==> src/rtl/uart_pkg.sv <==
// Shared types and constants for the UART receive path.
package uart_pkg;

    localparam int unsigned DefDataBits = 8;
    localparam int unsigned DefSbTick   = 16;
    localparam int unsigned Oversample  = 16;
    localparam int unsigned StartMid    = 7;

    typedef enum logic [1:0] {
        StIdle,
        StStart,
        StData,
        StStop
    } rx_state_e;

endpackage

==> src/rtl/uart_rx_sync.sv <==
// Two-flop synchroniser for the rx line plus a one-clock delayed copy for falling-edge detect.
module uart_rx_sync (
    input  logic clk,
    input  logic reset,
    input  logic rx,
    output logic rx_s,
    output logic fall
);

    logic meta_q, meta_d;
    logic rx_s_q, rx_s_d;
    logic rx_s_dly_q, rx_s_dly_d;

    always_comb begin
        meta_d     = rx;
        rx_s_d     = meta_q;
        rx_s_dly_d = rx_s_q;
    end

    // Reset to 1 so the idle-high line never produces a spurious edge after reset.
    always_ff @(posedge clk or posedge reset) begin
        if (reset) begin
            meta_q     <= 1'b1;
            rx_s_q     <= 1'b1;
            rx_s_dly_q <= 1'b1;
        end else begin
            meta_q     <= meta_d;
            rx_s_q     <= rx_s_d;
            rx_s_dly_q <= rx_s_dly_d;
        end
    end

    assign rx_s = rx_s_q;
    assign fall = rx_s_dly_q & ~rx_s_q;

endmodule

==> src/rtl/uart_receiver.sv <==
// 8N1 UART receiver: oversamples rx with a 16x-baud tick and emits each byte with a done strobe.
module uart_receiver
    import uart_pkg::*;
#(
    parameter int unsigned DATA_BITS = DefDataBits,
    parameter int unsigned SB_TICK   = DefSbTick
) (
    input  logic                 clk,
    input  logic                 reset,
    input  logic                 s_tick,
    input  logic                 rx,
    output logic [DATA_BITS-1:0] dout,
    output logic                 rx_done_tick,
    output logic                 frame_err,
    output logic                 busy
);

    localparam int unsigned NW = (DATA_BITS > 1) ? $clog2(DATA_BITS) : 1;

    localparam logic [3:0]    MidStart = 4'(StartMid);
    localparam logic [3:0]    LastTick = 4'(Oversample - 1);
    localparam logic [3:0]    StopLast = 4'(SB_TICK - 1);
    localparam logic [NW-1:0] LastBit  = NW'(DATA_BITS - 1);

    logic rx_s;
    logic fall;

    uart_rx_sync u_sync (
        .clk   (clk),
        .reset (reset),
        .rx    (rx),
        .rx_s  (rx_s),
        .fall  (fall)
    );

    rx_state_e            state_q, state_d;
    logic [3:0]           s_q, s_d;
    logic [NW-1:0]        n_q, n_d;
    logic [DATA_BITS-1:0] b_q, b_d;
    logic [DATA_BITS-1:0] dout_q, dout_d;
    logic                 frame_err_q, frame_err_d;
    logic                 done_q, done_d;

    always_ff @(posedge clk or posedge reset) begin
        if (reset) begin
            state_q     <= StIdle;
            s_q         <= '0;
            n_q         <= '0;
            b_q         <= '0;
            dout_q      <= '0;
            frame_err_q <= 1'b0;
            done_q      <= 1'b0;
        end else begin
            state_q     <= state_d;
            s_q         <= s_d;
            n_q         <= n_d;
            b_q         <= b_d;
            dout_q      <= dout_d;
            frame_err_q <= frame_err_d;
            done_q      <= done_d;
        end
    end

    always_comb begin
        state_d     = state_q;
        s_d         = s_q;
        n_d         = n_q;
        b_d         = b_q;
        dout_d      = dout_q;
        frame_err_d = frame_err_q;
        done_d      = 1'b0;

        unique case (state_q)
            StIdle: begin
                // Edge-triggered so a line held low (break) cannot retrigger.
                if (fall) begin
                    s_d     = '0;
                    state_d = StStart;
                end
            end
            StStart: begin
                if (s_tick) begin
                    if (s_q == MidStart) begin
                        if (!rx_s) begin
                            s_d     = '0;
                            n_d     = '0;
                            state_d = StData;
                        end else begin
                            state_d = StIdle;
                        end
                    end else begin
                        s_d = s_q + 4'd1;
                    end
                end
            end
            StData: begin
                if (s_tick) begin
                    if (s_q == LastTick) begin
                        b_d = {rx_s, b_q[DATA_BITS-1:1]};
                        s_d = '0;
                        if (n_q == LastBit) begin
                            state_d = StStop;
                        end else begin
                            n_d = n_q + NW'(1);
                        end
                    end else begin
                        s_d = s_q + 4'd1;
                    end
                end
            end
            StStop: begin
                if (s_tick) begin
                    if (s_q == StopLast) begin
                        dout_d      = b_q;
                        frame_err_d = ~rx_s;
                        done_d      = 1'b1;
                        state_d     = StIdle;
                    end else begin
                        s_d = s_q + 4'd1;
                    end
                end
            end
            default: state_d = StIdle;
        endcase
    end

    always_comb begin
        dout         = dout_q;
        rx_done_tick = done_q;
        frame_err    = frame_err_q;
        busy         = (state_q != StIdle);
    end

endmodule
==> config.mk <==
export PLATFORM = ihp-sg13g2
export DESIGN_NAME = uart_receiver
export DESIGN_NICKNAME = d
export VERILOG_FILES = /design/src/rtl/uart_pkg.sv /design/src/rtl/uart_rx_sync.sv /design/src/rtl/uart_receiver.sv
export SDC_FILE = /design/constraint.sdc
export NUM_CORES = 1
export LEC_CHECK = 0
export BUFFER_PORTS_ARGS = -buffer_cell sg13g2_buf_1
export CORE_UTILIZATION = 56
export DETAILED_ROUTE_END_ITERATION = 6
export HOLD_SLACK_MARGIN = 0.02
export PLACE_DENSITY = 0.79
export SLEW_MARGIN = 20
export SYNTH_ARGS = -nofsm -noshare
export SYNTH_HDL_FRONTEND = slang
export SYNTH_SLANG_ARGS = --single-unit
==> constraint.sdc <==
create_clock -name clk -period 1.3 [get_ports clk]
set_input_delay 0.13 -clock clk [delete_from_list [all_inputs] [get_ports clk]]
set_output_delay 0.13 -clock clk [all_outputs]
set_load 0.005 [all_outputs]
==> ihp-sg13g2_excerpts/config.mk <==
# Excerpt of ihp-sg13g2/config.mk
# The design's config.mk overrides what is set with ?=.
export DONT_USE_CELLS += \
sg13g2_lgcp_1 \
sg13g2_sighold \
sg13g2_slgcp_1 \
sg13g2_dfrbp_2
export IO_PLACER_V ?= Metal2
export IO_PLACER_H ?= Metal3
export MIN_ROUTING_LAYER    ?= Metal2
export MAX_ROUTING_LAYER    ?= Metal5
==> ihp-sg13g2_excerpts/tech.lef <==
# Excerpt of ihp-sg13g2/lef/sg13g2_tech.lef
LAYER Metal2
  TYPE ROUTING ;
  DIRECTION VERTICAL ;
  PITCH 0.48 ;
  WIDTH 0.20 ;
END Metal2
LAYER Metal3
  TYPE ROUTING ;
  DIRECTION HORIZONTAL ;
  PITCH 0.42 ;
  WIDTH 0.20 ;
END Metal3
LAYER Metal4
  TYPE ROUTING ;
  DIRECTION VERTICAL ;
  PITCH 0.48 ;
  WIDTH 0.20 ;
END Metal4
LAYER Metal5
  TYPE ROUTING ;
  DIRECTION HORIZONTAL ;
  PITCH 0.42 ;
  WIDTH 0.20 ;
END Metal5
# Excerpt of ihp-sg13g2/lef/sg13g2_stdcell.lef
SITE CoreSite
  CLASS CORE ;
  SIZE 0.48 BY 3.78 ;
END CoreSite
==> ihp-sg13g2_excerpts/setRC.tcl <==
# Excerpt of ihp-sg13g2/setRC.tcl
# Resistance in kohm and capacitance in pF, per um of wire. Final timing uses extracted values instead.
set_layer_rc -layer Metal2 -resistance 2.53519E-03 -capacitance 1.69121E-04
set_layer_rc -layer Metal3 -resistance 1.54329E-03 -capacitance 1.82832E-04
set_layer_rc -layer Metal4 -resistance 6.31424E-04 -capacitance 1.66454E-04
set_layer_rc -layer Metal5 -resistance 6.84051E-04 -capacitance 8.57431E-05
set_wire_rc -signal -resistance 2.07259E-03 -capacitance 1.73072E-04
set_wire_rc -clock -resistance 2.48603E-03 -capacitance 1.44812E-04
==> ihp-sg13g2_excerpts/cells.lib <==
/* Excerpt of the cell library that the flow read, with its values unchanged. It holds, for a
   selection of cell families, the type with the most total area after synthesis. Some cells of the
   worst setup path after synthesis are included. Delay tables are given for some arcs of that path,
   cut to the rows and columns near its slews and loads. Of an arc's conditions, only those that set
   its delay on the path are kept. The other tables are samples, cut to their first index points.
   Other cells, attributes and tables are omitted. */
/* ihp-sg13g2/lib/sg13g2_stdcell_typ_1p20V_25C.lib */
library (sg13g2_stdcell_typ_1p20V_25C) {
  delay_model : table_lookup;
  capacitive_load_unit (1,pf);
  leakage_power_unit : "1pW";
  time_unit : "1ns";
  voltage_unit : "1V";
  nom_temperature : 25;
  nom_voltage : 1.2;
  operating_conditions (sg13g2_stdcell_typ_1p20V_25C) {
    process : 1;
    temperature : 25;
    voltage : 1.2;
  }
  lu_table_template (TIMING_DELAY_7x7ds1) {
    variable_1 : input_net_transition;
    variable_2 : total_output_net_capacitance;
  }
  power_lut_template (passive_POWER_7x1ds1) {
    variable_1 : input_transition_time;
  }
  cell (sg13g2_and2_2) {
    area : 10.8864;
    pin (X) {
      direction : "output";
      function : "(A*B)";
      timing () {
        related_pin : "B";
        timing_sense : positive_unate;
        timing_type : combinational;
        cell_rise (TIMING_DELAY_7x7ds1) {
          index_1 ("0.0186, 0.0966, 0.174");
          index_2 ("0.001, 0.0468");
          values ( \
            "0.0863817, 0.164218", \
            "0.119986, 0.198528", \
            "0.144608, 0.224905" \
          );
        }
      }
    }
    pin (A) {
      direction : "input";
      capacitance : 0.00253864;
    }
    pin (B) {
      direction : "input";
      capacitance : 0.00255322;
    }
  }
  cell (sg13g2_and3_1) {
    area : 12.7008;
    pin (X) {
      direction : "output";
      function : "(A*B*C)";
      timing () {
        related_pin : "A";
        timing_sense : positive_unate;
        timing_type : combinational;
        cell_rise (TIMING_DELAY_7x7ds1) {
          index_1 ("0.0186, 0.0966");
          index_2 ("0.001, 0.0234");
          values ( \
            "0.0899004, 0.165508", \
            "0.1217, 0.197818" \
          );
        }
      }
    }
    pin (A) {
      direction : "input";
      capacitance : 0.00253572;
    }
    pin (B) {
      direction : "input";
      capacitance : 0.00251441;
    }
    pin (C) {
      direction : "input";
      capacitance : 0.00252248;
    }
  }
  cell (sg13g2_buf_8) {
    area : 23.5872;
    pin (X) {
      direction : "output";
      function : "A";
      timing () {
        related_pin : "A";
        timing_sense : positive_unate;
        timing_type : combinational;
        cell_rise (TIMING_DELAY_7x7ds1) {
          index_1 ("0.0186, 0.0966");
          index_2 ("0.001, 0.1872, 0.312");
          values ( \
            "0.0558704, 0.128711, 0.172578", \
            "0.0936785, 0.167695, 0.211413" \
          );
        }
      }
    }
    pin (A) {
      direction : "input";
      capacitance : 0.00856578;
    }
  }
  cell (sg13g2_dfrbpq_1) {
    area : 48.9888;
    cell_leakage_power : 510.516;
    pin (Q) {
      direction : "output";
      function : "IQ";
      timing () {
        related_pin : "CLK";
        timing_sense : non_unate;
        timing_type : rising_edge;
        cell_rise (TIMING_DELAY_7x7ds1) {
          index_1 ("0.0186, 0.0966, 0.174");
          index_2 ("0.001, 0.0234");
          values ( \
            "0.156312, 0.221556", \
            "0.193883, 0.259702", \
            "0.219552, 0.28525" \
          );
        }
      }
    }
    pin (CLK) {
      direction : "input";
      capacitance : 0.00276968;
      internal_power () {
        rise_power (passive_POWER_7x1ds1) {
          index_1 ("0.0186, 0.0966");
          values ( \
            "0.0110468, 0.0106605" \
          );
        }
      }
    }
    pin (D) {
      direction : "input";
      capacitance : 0.00141962;
    }
    pin (RESET_B) {
      direction : "input";
      capacitance : 0.00508666;
    }
    ff (IQ,IQN) {
      clear : "RESET_B'";
      clocked_on : "CLK";
      next_state : "D";
    }
  }
  cell (sg13g2_mux2_1) {
    area : 18.144;
    cell_leakage_power : 246.339;
    pin (X) {
      direction : "output";
      function : "(!S*A0)+(S*A1)";
      timing () {
        related_pin : "S";
        timing_sense : negative_unate;
        timing_type : combinational;
        when : "(A0 * !A1)";
        cell_fall (TIMING_DELAY_7x7ds1) {
          index_1 ("0.0186, 0.0966");
          index_2 ("0.001, 0.0234, 0.039");
          values ( \
            "0.138607, 0.204684, 0.240811", \
            "0.171992, 0.237997, 0.274246" \
          );
        }
      }
    }
    pin (A0) {
      direction : "input";
      capacitance : 0.00278055;
    }
    pin (A1) {
      direction : "input";
      capacitance : 0.00288461;
    }
    pin (S) {
      direction : "input";
      capacitance : 0.00505031;
    }
  }
  cell (sg13g2_o21ai_1) {
    area : 9.072;
    cell_leakage_power : 126.64;
    pin (Y) {
      direction : "output";
      function : "!((A1+A2)*B1)";
    }
    pin (A1) {
      direction : "input";
      capacitance : 0.00337155;
    }
    pin (A2) {
      direction : "input";
      capacitance : 0.0033406;
    }
    pin (B1) {
      direction : "input";
      capacitance : 0.00320963;
    }
  }
}
After elaboration in Yosys (flattened, before gate mapping) --
Index checks and enable logic that the tools add are counted.
Operators by class: order comparisons 0, div/mod/pow operators 0, shift-type cells 0, mux-type cells 29, multipliers 0, equal/unequal tests 18, reductions and logical operators 8, bitwise logic cells 2, $add $sub $neg 2
Operators with widths (count):
- two-way mux 4 bit | 8
- inequality test 2 bit, second input constant | 11
- two-way mux 2 bit | 9
- two-way mux 3 bit | 6
- one-hot mux 4 bit (4 select lines) | 1
- one-hot mux 2 bit (4 select lines) | 1
- AND reduction 8 bit | 1
- AND reduction 7 bit | 1
- one-hot mux 3 bit (2 select lines) | 1
- AND reduction 3 bit | 2
- AND reduction 6 bit | 1
- adder 4 x 1 -> 4 bit, second input constant | 1
- equality test 2 bit, second input constant | 2
- equality test 4 x 3 -> 1 bit, second input constant | 1
- equality test 4 bit, second input constant | 1
- nonzero test 2 bit | 2
- adder 3 x 1 -> 3 bit, second input constant | 1
- equality test 3 bit, second input constant | 1
- two-way mux 1 bit | 3
- inequality test 3 bit, second input constant | 1
- equality test 2 x 1 -> 1 bit, second input constant | 1
- zero test 2 bit | 1
- bitwise AND 1 bit | 1
- NOT 1 bit | 1
Storage, ports and cells: memories kept 0, logic and storage cells 69, bits in latches 0, output and inout bits 11, register bits after elaboration 30, bits in read-only memories 0, input bits 4, memory bits (writable) 0

Depth between registers and ports, before layout --
word-level depth 5, depth in mapped cells 7, depth with buffers taken out 6

Cells and area by module --
Synthesis repeated with hierarchy kept, for this count alone.
Unflattened totals: cell total of the unflattened synthesis 116, area total of the unflattened synthesis 2523.8 sq um
Modules (own cells, without submodules):
- uart_receiver | cells each 109, sequential area each 1322.7 sq um, instances 1, area an instance 2347.8 sq um
- uart_rx_sync | cells each 7, sequential area each 147.0 sq um, instances 1, area an instance 176.0 sq um

Least setup slack after synthesis --
No wires, ideal clock.
path kind reg2reg, start register s_q[0], end register frame_err_q, in the netlist frame_err, library setup time 0.122 ns, cell stages (with the launch flop) 7, path buffers 2, clock period less this slack 1.078 ns, setup slack 0.222 ns, arrival 0.956 ns, data required time 1.178 ns, cells stage by stage dfrbpq_1 > and3_1 > buf_4 > and2_2 > and4_1 > buf_8 > mux2_1
On the way: word-level cells in the longest chain between the ends 2
RTL lines:
- start: declaration | RTL line uart_receiver.sv:37 | logic [3:0] s_q, s_d;
- start signal: assignment | RTL line uart_receiver.sv:47 | s_q <= '0;
- start signal: assignment | RTL line uart_receiver.sv:55 | s_q <= s_d;
- equality test 4 bit | RTL line uart_receiver.sv:113 | if (s_q == StopLast) begin
- AND reduction 3 bit (no line)
- end signal: assignment | RTL line uart_receiver.sv:59 | frame_err_q <= frame_err_d;
- end: declaration | RTL line uart_receiver.sv:41 | logic frame_err_q, frame_err_d;
No other way between the ends. A chain may end at the register's enable or synchronous reset.

Final worst setup path --
start register s_q[0], end register dout_q[2], in the netlist dout[2]
On the way: word-level cells in the longest chain between the ends 2
RTL lines:
- equality test 4 bit | RTL line uart_receiver.sv:113
- AND reduction 3 bit (no line)
- end signal: assignment | RTL line uart_receiver.sv:58 | dout_q <= dout_d;
- end: declaration | RTL line uart_receiver.sv:40 | logic [DATA_BITS-1:0] dout_q, dout_d;
No other way between the ends.

The excerpt's cells in the synthesized netlist --
Instances and area:
- dfrbpq_1 | count 30, total area 1469.7 sq um
- mux2_1 | count 18, total area 326.6 sq um
- o21ai_1 | count 13, total area 117.9 sq um
- buf_8 | count 2, total area 47.2 sq um
- and3_1 | count 3, total area 38.1 sq um
- and2_2 | count 1, total area 10.9 sq um
- types not in the excerpt (17) | count 45, total area 397.3 sq um
- all cells | count 112, total area 2407.6 sq um

Cell delays on the worst setup path before layout --
No wires, ideal clock.
Start of the path: path kind reg2reg, clock arrival at the launching flip-flop 0.0000 ns
Arcs:
- dfrbpq_1 | pins CLK to Q, transitions rise to rise, input transition 0.0000 ns, fanout 7, load capacitance 0.0211 pF, cell delay 0.2059 ns, arrival at the output 0.2059 ns
- and3_1 | pins A to X, transitions rise to rise, input transition 0.0945 ns, fanout 1, load capacitance 0.0039 pF, cell delay 0.1305 ns, arrival at the output 0.3364 ns
- buf_4 | pins A to X, transitions rise to rise, input transition 0.0369 ns, fanout 7, load capacitance 0.0201 pF, cell delay 0.0963 ns, arrival at the output 0.4328 ns
- and2_2 | pins B to X, transitions rise to rise, input transition 0.0380 ns, fanout 3, load capacitance 0.0074 pF, cell delay 0.1056 ns, arrival at the output 0.5384 ns
- and4_1 | pins D to X, transitions rise to rise, input transition 0.0364 ns, fanout 1, load capacitance 0.0087 pF, cell delay 0.1746 ns, arrival at the output 0.7130 ns
- buf_8 | pins A to X, transitions rise to rise, input transition 0.0610 ns, fanout 10, load capacitance 0.0473 pF, cell delay 0.0947 ns, arrival at the output 0.8076 ns
- mux2_1 | pins S to X, transitions rise to fall, input transition 0.0384 ns, fanout 1, load capacitance 0.0014 pF, cell delay 0.1484 ns, arrival at the output 0.9560 ns
End of the path: arrival 0.9560 ns, data required time 1.1780 ns, setup slack 0.2220 ns

==> flow_metrics.py <==
metrics = {
    "run_status": {
        "status": "finished, final reports clean",
    },
    "power": {
        "powerDensity_nw_per_um2": 789,
        "power_uw": 2100,
        "p_leak_uw": 0.0950,
        "ir_drop_v": 0.00566,
    },
    "route": {
        "totalWireLength_um": 3450,
        "num_vias": 907,
        "drtPass1Iterations": 4,
        "ant_nets": 0,
        "top_layer": "Metal4",
        "wl_metal3_um": 1460,
        "wire_per_inst_um": 23.3,
        "via_per_inst": 6.13,
        "route.metal4.wl_um": 103,
        "drc": 0,
        "drt_iter0_drc": 42,
        "wl_metal2_um": 1890,
    },
    "synthesis": {
        "synth_common_cells": "dfrbpq_1, mux2_1, o21ai_1, a21oi_1, nand2_1",
        "netlist_top_cells_area": "dfrbpq_1, mux2_1, o21ai_1, a21oi_1, buf_8",
        "yosysSeqAreaShare_pct": 61.0,
        "yosysTopAreaCellShare_pct": 61.0,
        "synth_cell_type_count": 23,
        "synth.most_common_cell": "dfrbpq_1",
        "yosys_warnings": 1,
        "syn-num-nets": 116,
        "synth_cells": 112,
        "synth_ff_type": "dfrbpq_1",
        "avgSynthCellArea_um2": 21.5,
        "yosys.area.top_type": "dfrbpq_1",
        "syn_area_um2": 2410,
        "synth_seq_cells": 30,
    },
    "floorplanning": {
        "io_pins": 15,
        "dieWidth_um": 101,
        "die_area_um2": 10100,
        "num_tap_cells": 0,
        "start_util_pct": 61.0,
        "core_um2": 3950,
        "die_height_um": 101,
        "core.rowCount": 16,
    },
    "cells_and_area": {
        "fillerInstances": 179,
        "multi_input_area_um2": 824,
        "seqCellArea_um2": 1470,
        "layout.nets": 152,
        "drive_above_1_share_pct": 10.1,
        "diodes": 0,
        "syn_to_final_growth_pct": 10.8,
        "final_area_um2": 2670,
    },
    "timing": {
        "drv_slew": 0,
        "whs_ns": 0.197,
        "fin_setup_tns_ns": 0,
        "finalCritPeriodShare_pct": 91.1,
        "min_period_ns": 1.18,
        "relSlewSlack_pct": 91.4,
        "worst_slack_ns": 0.116,
        "tightest_slew_ns": 0.216,
        "finClkSkew_ns": 0.00846,
        "final-setup-viol-count": 0,
        "drv_fanout": 0,
        "hold_violations": 0,
        "max_clock_freq_ghz": 0.844,
        "rsz0062_at_grt": "no",
    },
    "place": {
        "place_hpwl_um": 2470,
        "place_ws_ns": 0.107,
        "portBuffers": 14,
        "routabilityCongestion": 0.452,
        "placed_area_um2": 2530,
    },
    "clock_network": {
        "cts_resized": 0,
        "htreeDepth": 3,
        "cts_tree": "done",
        "clock_sink_count": 30,
        "numCtsBuffers": 9,
        "cts_root_buf": "buf_2",
        "cts.clk_slew.worst_paths_ns": 0.05,
        "insertion_delay_ns": 0.22,
        "clockBufferDepth": 2,
    },
    "global_routing": {
        "track_usage_pct": 5.46,
        "gr-total-overflow": 0,
        "grt_pass1_wl_um": 5700,
        "antenna_found_initial": 0,
        "first_global_vias": 932,
        "grt_max_degree": 9,
    },
    "critical_path": {
        "rrSetupSlack_ns": 0.12,
        "r2r-start": "s_q[0]$_DFFE_PP0P_",
        "critical_path_class": "reg -> reg",
        "start_kind": "flop",
        "worst_r2r_endpoint": "dout[2]$_DFFE_PP0P_",
        "cp_max_fo": 8,
        "endpoint": "dout[2]$_DFFE_PP0P_",
        "cp-startpoint": "s_q[0]$_DFFE_PP0P_",
        "rr_worst_depth": 5,
        "end_kind": "flop",
        "required_ns": 1.40,
        "crit_arrival_ns": 1.29,
    },
    "flow_run": {
        "drv_cap": 0,
    },
    "hold_path": {
        "min_delay_path_depth": 0,
        "hp-class": "reg -> reg",
    },
}
[kinds of logic (layout without fill, tap and decap cells)]
logic type / Yosys count / after routing / share of synthesized area, %
and+or+nand+nor: 30 / 30 / 11.7
DFF: 30 / 30 / 61.0
muxes: 18 / 18 / 13.6
AOI/OAI and AO/OA: 23 / 23 / 8.96
buffers and inverters: 11 / 47 / 4.75
[layer usage]
layer,vias up,GRT usage [%]
Metal2,403,14.5
Metal5,-,0
Metal4,0,0
Metal3,19,8.10
Metal1,485,-
[layout by cell type, fill, tap and decap left out]
master / instances
or2_1: 1
dfrbpq_1: 30
nand2_1: 6
o21ai_1: 13
buf_1: 26
a21oi_1: 7
nand3_1: 5
nor2_1: 4
nor3_1: 1
inv_1: 7
a21o_1: 1
nand2b_1: 2
a22oi_1: 2
and2_2: 1
nand3b_1: 2
buf_2: 11
nor2b_1: 3
mux2_1: 18
and3_1: 3
inv_2: 1
dlygate4sd3_1: 1
and4_1: 1
buf_8: 1
nor2_2: 1
[per-stage QoR]
step                utilization [%]  std cells
floorplan                         -        112
global placement               64.0        132
detailed placement             64.0        132
CTS                            66.8        144
global route                   67.6        148
finish                         67.6        148
[state kept, by name, summed over array words and instances (netlist names)]
register	flops
b_q	8
dout	8
frame_err	1
n_q	3
rx_done_tick	1
s_q	4
state_q	2
u_sync.meta_q	1
u_sync.rx_s	1
u_sync.rx_s_dly_q	1
[power by group]
part	internal (µW)	total (µW)	switching (µW)
clock	140	336	196
combinational	138	299	162
sequential	1380	1470	88.7
total	1660	2100	446
[critical path, cell delays in order (launching register included)]
cell,delay [ns]
dfrbpq_1,0.24
and3_1,0.15
and2_2,0.12
and4_1,0.21
buf_2,0.16
mux2_1,0.18
[what timing repair did]
item                                    in CTS  in global routing
hold buffers                                 1                  0
hold endpoints to repair                     1                  0
setup buffers                                0                  4
endpoints found under the setup margin       0                  2
[layout make-up]
cell class / instances / area share [%]
clock buffers: 9 / 3.06
repair buffers: 30 / 9.25
multi-input cells: 71 / 30.9
clock inverters: 2 / 0.408
inverters: 6 / 1.29
flip-flops and latches: 30 / 55.1
[how the worst min path moves through the flow]
stage / start / to
CTS: s_tick / s_q[0]$_DFFE_PP0P_
global placement: u_sync.meta_q$_DFF_PP1_ / u_sync.rx_s$_DFF_PP1_
global route: s_tick / s_q[2]$_DFFE_PP0P_
detailed placement: u_sync.meta_q$_DFF_PP1_ / u_sync.rx_s$_DFF_PP1_
finish: u_sync.meta_q$_DFF_PP1_ / u_sync.rx_s$_DFF_PP1_
floorplan: rx / u_sync.meta_q$_DFF_PP1_
No activity file was read; power rests on OpenSTA's default activity.
